<file path="config.mk">
export PLATFORM = asap7
export DESIGN_NAME = uart_rx_fifo
export DESIGN_NICKNAME = d
export VERILOG_FILES = /design/src/rtl/uart_rx_fifo.sv
export SDC_FILE = /design/constraint.sdc
export NUM_CORES = 1
export LEC_CHECK = 0
export ABC_AREA = 1
export ABC_CLOCK_PERIOD_IN_PS = 310
export BUFFER_PORTS_ARGS = -buffer_cell BUFx4_ASAP7_75t_R
export CORE_MARGIN = 1.2
export CORE_UTILIZATION = 61
export CORNER = BC
export CTS_CLUSTER_SIZE = 12
export DETAILED_ROUTE_END_ITERATION = 10
export PLACE_DENSITY = 0.86
export SLEW_MARGIN = 15
export SYNTH_ARGS = -nofsm -noshare
export SYNTH_HDL_FRONTEND = slang
export SYNTH_SLANG_ARGS = --single-unit
</file>
<file path="constraint.sdc">
# times in ps, capacitances in fF
create_clock -name clk -period 310 [get_ports clk]
set_input_delay 62 -clock clk [delete_from_list [all_inputs] [get_ports clk]]
set_output_delay 62 -clock clk [all_outputs]
set_load 3 [all_outputs]
</file>
<file path="src/rtl/uart_rx_fifo.sv">
`default_nettype none
// ============================================================================
// Module   : uart_rx_fifo
// Purpose  : UART receiver with a 16x NCO oversampler, 2-of-3 majority bit
//            voting, optional parity, 1-2 stop bits and a show-ahead receive
//            FIFO. Errors are reported as single-cycle pulses.
// Ports    : clk          - system clock, rising edge
//            rst          - synchronous reset, active low
//            uart_rx      - asynchronous serial line, idle high
//            rdata        - FIFO head data (0 when empty)
//            rdata_vld    - FIFO not empty
//            rdata_rdy    - consumer accept; pop on vld && rdy
//            fifo_count   - FIFO occupancy
//            err_parity   - parity error pulse (frame discarded)
//            err_frame    - stop-bit error pulse (frame discarded)
//            err_overrun  - clean frame dropped because FIFO full
//            err_break    - break detected (only with UART_RX_BREAK_DET_EN)
//            uart_err     - OR of the four error pulses
// Config   : define UART_RX_BREAK_DET_EN to enable break detection and the
//            BREAK_WAIT state; otherwise an all-zero frame is a frame error.
// Revision : 1.0 - initial release
// ============================================================================
module uart_rx_fifo #(
  parameter real CLK_FREQ   = 100e6,
  parameter real BAUD_RATE  = 115200,
  parameter int  NCO_WIDTH  = 16,
  parameter int  DATA_BITS  = 8,
  parameter int  PARITY     = 1,
  parameter int  STOP_BITS  = 1,
  parameter int  FIFO_DEPTH = 4
) (
  input  logic                            clk,
  input  logic                            rst,
  input  logic                            uart_rx,
  output logic [DATA_BITS-1:0]            rdata,
  output logic                            rdata_vld,
  input  logic                            rdata_rdy,
  output logic [$clog2(FIFO_DEPTH+1)-1:0] fifo_count,
  output logic                            err_parity,
  output logic                            err_frame,
  output logic                            err_overrun,
  output logic                            err_break,
  output logic                            uart_err
);

  localparam int c_ptr_w = $clog2(FIFO_DEPTH);
  localparam int c_cnt_w = $clog2(FIFO_DEPTH + 1);
  localparam logic [NCO_WIDTH-1:0] c_inc =
    NCO_WIDTH'($rtoi(16.0 * BAUD_RATE * (2.0 ** NCO_WIDTH) / CLK_FREQ + 0.5));
  localparam logic [2:0] c_last_bit  = 3'(DATA_BITS - 1);
  localparam logic       c_last_stop = 1'(STOP_BITS - 1);
  localparam logic       c_odd       = (PARITY == 2);

  typedef enum logic [2:0] {
    ST_IDLE   = 3'd0,
    ST_START  = 3'd1,
    ST_DATA   = 3'd2,
    ST_PARITY = 3'd3,
    ST_STOP   = 3'd4
`ifdef UART_RX_BREAK_DET_EN
    , ST_BREAK_WAIT = 3'd5
`endif
  } state_t;

  state_t r_state, state_nxt;

  // Synchronizer plus one extra stage for falling-edge detection.
  logic r_sync1, r_sync2, r_sync_d;

  logic [NCO_WIDTH-1:0] r_acc;
  logic [NCO_WIDTH:0]   w_acc_sum;
  logic                 w_tick;
  logic [3:0]           r_tick_cnt;

  logic                 r_s7, r_s8;
  logic                 w_vote, w_vote_pt, w_start_edge;

  logic [DATA_BITS-1:0] r_shift;
  logic [2:0]           r_bit_idx;
  logic                 r_stop_idx;
  logic                 r_par_err;
  logic                 r_frame_err;
  logic                 w_stop_bad;
`ifdef UART_RX_BREAK_DET_EN
  logic                 r_par_zero;
`endif

  logic w_push_req, w_err_par, w_err_frm, w_err_brk;

  // FIFO
  logic [DATA_BITS-1:0] r_mem [FIFO_DEPTH];
  logic [c_ptr_w-1:0]   r_wr_ptr, r_rd_ptr;
  logic [c_cnt_w-1:0]   r_count;
  logic                 w_vld, w_full, w_pop, w_wr, w_ovr;

  assign w_acc_sum    = {1'b0, r_acc} + {1'b0, c_inc};
  assign w_tick       = w_acc_sum[NCO_WIDTH];
  assign w_start_edge = (r_state == ST_IDLE) && r_sync_d && !r_sync2;
  // Ticks 7 and 8 are registered; tick 9 is the live sample at the vote point.
  assign w_vote_pt    = w_tick && (r_tick_cnt == 4'd9);
  assign w_vote       = (r_s7 & r_s8) | (r_s7 & r_sync2) | (r_s8 & r_sync2);
  assign w_stop_bad   = r_frame_err | ~w_vote;

  // --------------------------------------------------------------------------
  // State register
  // --------------------------------------------------------------------------
  always_ff @(posedge clk) begin
    if (!rst) r_state <= ST_IDLE;
    else      r_state <= state_nxt;
  end

  // --------------------------------------------------------------------------
  // Next state and decision strobes. All state changes except IDLE->START
  // happen at a vote point; the tick counter free-runs mod 16 so the next
  // vote point is exactly one bit later. Strobes are forced low in reset so
  // no pulse escapes while the registers are being cleared.
  // --------------------------------------------------------------------------
  always_comb begin
    state_nxt  = r_state;
    w_push_req = 1'b0;
    w_err_par  = 1'b0;
    w_err_frm  = 1'b0;
    w_err_brk  = 1'b0;
    if (rst) begin
      case (r_state)
        ST_IDLE: if (w_start_edge) state_nxt = ST_START;
        ST_START: if (w_vote_pt) state_nxt = w_vote ? ST_IDLE : ST_DATA;
        ST_DATA: if (w_vote_pt && (r_bit_idx == c_last_bit))
          state_nxt = (PARITY == 0) ? ST_STOP : ST_PARITY;
        ST_PARITY: if (w_vote_pt) state_nxt = ST_STOP;
        ST_STOP: if (w_vote_pt) begin
`ifdef UART_RX_BREAK_DET_EN
          if (!r_stop_idx && !w_vote && r_par_zero && (r_shift == '0)) begin
            w_err_brk = 1'b1;
            state_nxt = ST_BREAK_WAIT;
          end else
`endif
          if (r_stop_idx == c_last_stop) begin
            state_nxt = ST_IDLE;
            if (w_stop_bad || r_par_err) begin
              w_err_par = r_par_err;
              w_err_frm = w_stop_bad;
            end else begin
              w_push_req = 1'b1;
            end
          end
        end
`ifdef UART_RX_BREAK_DET_EN
        ST_BREAK_WAIT: if (r_sync2) state_nxt = ST_IDLE;
`endif
        default: state_nxt = ST_IDLE;
      endcase
    end
  end

  // --------------------------------------------------------------------------
  // Synchronizer, oversampler and frame datapath
  // --------------------------------------------------------------------------
  always_ff @(posedge clk) begin
    if (!rst) begin
      r_sync1     <= 1'b1;
      r_sync2     <= 1'b1;
      r_sync_d    <= 1'b1;
      r_acc       <= '0;
      r_tick_cnt  <= '0;
      r_s7        <= 1'b1;
      r_s8        <= 1'b1;
      r_shift     <= '0;
      r_bit_idx   <= '0;
      r_stop_idx  <= 1'b0;
      r_par_err   <= 1'b0;
      r_frame_err <= 1'b0;
`ifdef UART_RX_BREAK_DET_EN
      r_par_zero  <= 1'b1;
`endif
    end else begin
      r_sync1  <= uart_rx;
      r_sync2  <= r_sync1;
      r_sync_d <= r_sync2;

      if (w_start_edge) begin
        // Re-phase the oversampler to the start edge.
        r_acc       <= '0;
        r_tick_cnt  <= '0;
        r_bit_idx   <= '0;
        r_stop_idx  <= 1'b0;
        r_par_err   <= 1'b0;
        r_frame_err <= 1'b0;
`ifdef UART_RX_BREAK_DET_EN
        r_par_zero  <= 1'b1;
`endif
      end else begin
        r_acc <= w_acc_sum[NCO_WIDTH-1:0];
        if (w_tick) r_tick_cnt <= r_tick_cnt + 4'd1;
      end

      if (w_tick && (r_tick_cnt == 4'd7)) r_s7 <= r_sync2;
      if (w_tick && (r_tick_cnt == 4'd8)) r_s8 <= r_sync2;

      if (w_vote_pt) begin
        case (r_state)
          ST_DATA: begin
            r_shift   <= {w_vote, r_shift[DATA_BITS-1:1]};
            r_bit_idx <= r_bit_idx + 3'd1;
          end
          ST_PARITY: begin
            r_par_err  <= w_vote ^ (^r_shift) ^ c_odd;
`ifdef UART_RX_BREAK_DET_EN
            r_par_zero <= ~w_vote;
`endif
          end
          ST_STOP: begin
            if (!w_vote) r_frame_err <= 1'b1;
            r_stop_idx <= ~r_stop_idx;
          end
          default: ;
        endcase
      end
    end
  end

  // --------------------------------------------------------------------------
  // Show-ahead FIFO. A pop requires vld, so push+pop on an empty FIFO is
  // naturally a plain push.
  // --------------------------------------------------------------------------
  assign w_vld  = (r_count != '0);
  assign w_full = (r_count == c_cnt_w'(FIFO_DEPTH));
  assign w_pop  = w_vld && rdata_rdy;
  assign w_wr   = w_push_req && (!w_full || w_pop);
  assign w_ovr  = w_push_req && w_full && !w_pop;

  always_ff @(posedge clk) begin
    if (w_wr) r_mem[r_wr_ptr] <= r_shift;
  end

  always_ff @(posedge clk) begin
    if (!rst) begin
      r_wr_ptr <= '0;
      r_rd_ptr <= '0;
      r_count  <= '0;
    end else begin
      if (w_wr)  r_wr_ptr <= r_wr_ptr + c_ptr_w'(1);
      if (w_pop) r_rd_ptr <= r_rd_ptr + c_ptr_w'(1);
      case ({w_wr, w_pop})
        2'b10:   r_count <= r_count + c_cnt_w'(1);
        2'b01:   r_count <= r_count - c_cnt_w'(1);
        default: r_count <= r_count;
      endcase
    end
  end

  assign rdata       = w_vld ? r_mem[r_rd_ptr] : '0;
  assign rdata_vld   = w_vld;
  assign fifo_count  = r_count;
  assign err_parity  = w_err_par;
  assign err_frame   = w_err_frm;
  assign err_overrun = w_ovr;
  assign err_break   = w_err_brk;
  assign uart_err    = w_err_par | w_err_frm | w_ovr | w_err_brk;

endmodule
`default_nettype wire
</file>
==> results.txt <==
----------------------------------------------------
[Finish]
  Number of inserted diodes ... 0
  Post-Layout Inst Area ... 64.9 um2
  Leading cell type in the layout, fill and taps excluded ... DFFHQNx1_ASAP7_75t_R
  Final net count ... 489
  Filler Cells Inserted ... 442
  Share of layout cells above drive strength 1 ... 0.282
  Leading cell types in the layout, fill and taps excluded ... DFFHQNx1_ASAP7_75t_R, AO21x1_ASAP7_75t_R, INVx1_ASAP7_75t_R
  Area Overhead vs Synth ... 12.5%

[Timing]
  Post-route minimum period ... 299 ps
  Transition time at the pin with the least slew margin ... 95.6 ps
  Final clock skew ... 5.89 ps
  Total Neg Setup Slack ... 0 ps
  Number of hold-slack violations in the final timing report ... 0
  Share of the clock period used by the worst path after layout ... 0.964
  RSZ-0062 raised after global routing ... no
  Maximum achievable frequency ... 3350 MHz
  Fin. max-slew vios ... 0
  Relative max-transition margin ... 0.701
  Setup violations, final ... 0

[Global route]
  Global-route wire length before repair ... 1640 um
  Via count of the first global-routing pass ... 3705
  GR Util All Layers ... 0.0826
  Grt total ovfl ... 0
  Maximum number of pins on one net before global-route repair ... 24

[Die]
  Die width ... 12.1 um
  DIE AREA ... 147 um2
  Die Y ... 12.1 um
  Core area ... 91.3 um2
  Initial core utilization ... 0.632
  Core Rows ... 35
  Count of boundary I/O pins ... 21

[Power]
  Worst vdd ir ... 0.00562 V
  Power per cell area ... 16300 mW/mm2
  Leakage power of the design ... 0.0443 uW

[CTS]
  Clock insertion delay at the later pin of the skew report ... 51 ps
  Clock tree sinks ... 80
  CTS clock-pin slew for the worst setup and hold paths ... 35 ps
  Max H-tree Level ... 3
  Clock tree from TritonCTS ... built
  Cts bufs inserted ... 9
  Clk buf depth ... 2
  Total of hold buffers inserted after clock tree synthesis ... 0
  Library cell used as clock root buffer ... BUFx2_ASAP7_75t_R

[Synth]
  Nets in the synthesized netlist ... 458
  Number of register bits inferred by synthesis ... 80
  Mean post-synth cell area ... 0.127 um2
  Dominant cell type by area after synthesis ... DFFHQNx1_ASAP7_75t_R
  Share of synthesized area occupied by flip-flops and latches ... 0.404
  Number of distinct library cell variants in the gate-level netlist after synthesis ... 28
  Yosys warning count ... 1
  Proportion of netlist area held by the largest area contributor ... 0.404
  Ranking of synthesized cells by area ... DFFHQNx1_ASAP7_75t_R, AO21x1_ASAP7_75t_R, OAI21x1_ASAP7_75t_R, OA21x2_ASAP7_75t_R, AOI21x1_ASAP7_75t_R
  Synthesized instance count ... 454
  Synthesized cell area ... 57.7 um2

[Outcome]
  Result of the run ... finished clean

[Drt]
  Number of design rule violations left after detail routing ... 0
  Post-detailed-route wirelength per cell ... 1.71 um
  Vias per cell ... 6.80
  DR iter-0 viols ... 52
  Detail Route Antenna Nets ... 0
  Drt total wl ... 956 um
  1st-pass router iterations ... 4
  Routed vias ... 3806

[Worst setup path]
  Startpoint Class ... flip-flop
  Cell with the largest stage delay on the worst path ... DFFHQNx1_ASAP7_75t_R
  Required time reported for the critical path endpoint ... 248 ps
  Crit path DAT ... 237 ps
  Maximum single-stage delay on the critical path ... 41 ps
  Critical Path Fanout Max ... 3
  Setup CP Type ... reg2out
  Critical path capture point type ... output port
  Ordered list of cells on the worst path ... INVx1 > NAND2x1 > NOR2x1 > NAND2x1 > OAI21x1 > BUFx3 > NAND3x2 > NOR2x1 > OR3x1 > BUFx4f

[Placed design]
  Placer Congestion ... 0.561
  Placement-stage cell area ... 60.4 um2
  Half-perimeter wire length after detailed placement ... 672 um
  Buffers added on ports ... 19

[Job]
  Max cap viols ... 0

[Min path]
  Path class of the lowest-slack min-delay path ... in2reg

----------------------------------------------------
## cell usage after synthesis
library cell,n
AND2x2_ASAP7_75t_R,15
AND3x1_ASAP7_75t_R,27
AND3x2_ASAP7_75t_R,1
AO21x1_ASAP7_75t_R,70
AO32x1_ASAP7_75t_R,1
AOI21x1_ASAP7_75t_R,24
BUFx2_ASAP7_75t_R,22
BUFx3_ASAP7_75t_R,1
BUFx4f_ASAP7_75t_R,1
DFFHQNx1_ASAP7_75t_R,80
INVx1_ASAP7_75t_R,51
INVx2_ASAP7_75t_R,1
NAND2x1_ASAP7_75t_R,28
NAND2x2_ASAP7_75t_R,6
NAND3x1_ASAP7_75t_R,3
NAND3x2_ASAP7_75t_R,1
NOR2x1_ASAP7_75t_R,26
NOR2x2_ASAP7_75t_R,4
NOR3x1_ASAP7_75t_R,2
OA211x2_ASAP7_75t_R,1
OA21x2_ASAP7_75t_R,29
OAI21x1_ASAP7_75t_R,39
OR2x2_ASAP7_75t_R,3
OR3x1_ASAP7_75t_R,5
OR4x1_ASAP7_75t_R,2
TIELOx1_ASAP7_75t_R,1
XNOR2x2_ASAP7_75t_R,2
XOR2x2_ASAP7_75t_R,8
## report_power, final
part | total, uW | internal, uW | switching [uW]
Sequential | 447 | 426 | 20.9
Clock | 307 | 143 | 165
Combinational | 301 | 139 | 163
Total | 1060 | 708 | 348
## state kept, by name, summed over array words and instances, names as in the netlist, named ones only
signal and flops:
r_sync1 1, r_s8 1, r_mem 32, r_shift 8, r_sync_d 1, r_par_err 1
r_rd_ptr 2, fifo_count 3, r_sync2 1, r_tick_cnt 4, r_stop_idx 1, r_s7 1
r_acc 13, r_bit_idx 3, r_wr_ptr 2, r_frame_err 1, r_state 3
## routing by layer
metal	routed length [um]	up-vias	track usage
M5	19	0	0.0207
M7	0	-	0
M4	64	24	0.0201
M6	0	0	0
M1	-	1557	-
M3	517	150	0.180
M2	354	2075	0.177
## worst paths after layout
check	start	endpoint	slack, ps	depth (start not counted)
max	r_acc[9]$_SDFF_PP0_	uart_err	11	10
max reg2reg	r_state[1]$_SDFFE_PN0P_	r_mem[3][5]$_DFFE_PP_	47	11
min	uart_rx	r_sync1$_SDFF_PN1_	28	2
min reg2reg	r_sync1$_SDFF_PN1_	r_sync2$_SDFF_PN1_	32	1
## metrics by stage
stage	instances	power [uW]	util	setup WS, ps	hold slack [ps]
finish	560	1060	0.711	11.2	27.7
global route	560	1080	0.711	1.57	25.5
CTS	553	1050	0.701	0.221	27.0
detailed placement	525	734	0.661	40.5	30.9
global placement	525	731	0.661	44.1	30.7
floorplan	454	680	-	34.9	30.4
## timing repair
item / CTS / global route
setup buffers: 12 / 7
endpoints found under the setup margin: 3 / 1
resized for setup: 4 / 5
pin swaps: 2 / 9
endpoints found under the hold margin: 0 / 0
## worst max-delay path, delay by kind of cell (launching register included)
kind            cells  cell delay (ps)
compound gates      1               13
buf+inv             3               45
flops               1               41
simple gates        6               87
## logic make-up (layout without fill, tap and decap cells)
| family | count (synthesis) | in the layout | synth area share |
|---|---|---|---|
| AOI/OAI and AO/OA | 164 | 164 | 0.289 |
| and+or+nand+nor | 123 | 123 | 0.207 |
| DFF | 80 | 80 | 0.404 |
| buffers and inverters | 76 | 112 | 0.0710 |
| xor gates and xnor gates | 10 | 10 | 0.0278 |
| other | 1 | 1 | 0.000758 |
## area by class of cell
class                   count  area [um2]  area share
multi-input cells         297        30.5       0.469
flip-flops and latches     80        23.4       0.360
inverters                  52        2.30      0.0355
repair buffers             44        4.14      0.0638
clock buffers              11        1.53      0.0236
clock inverters             5        1.01      0.0155
well taps                  70        2.04      0.0314
tie cells                   1      0.0437    0.000674
No activity file was read; power rests on OpenSTA's default activity.
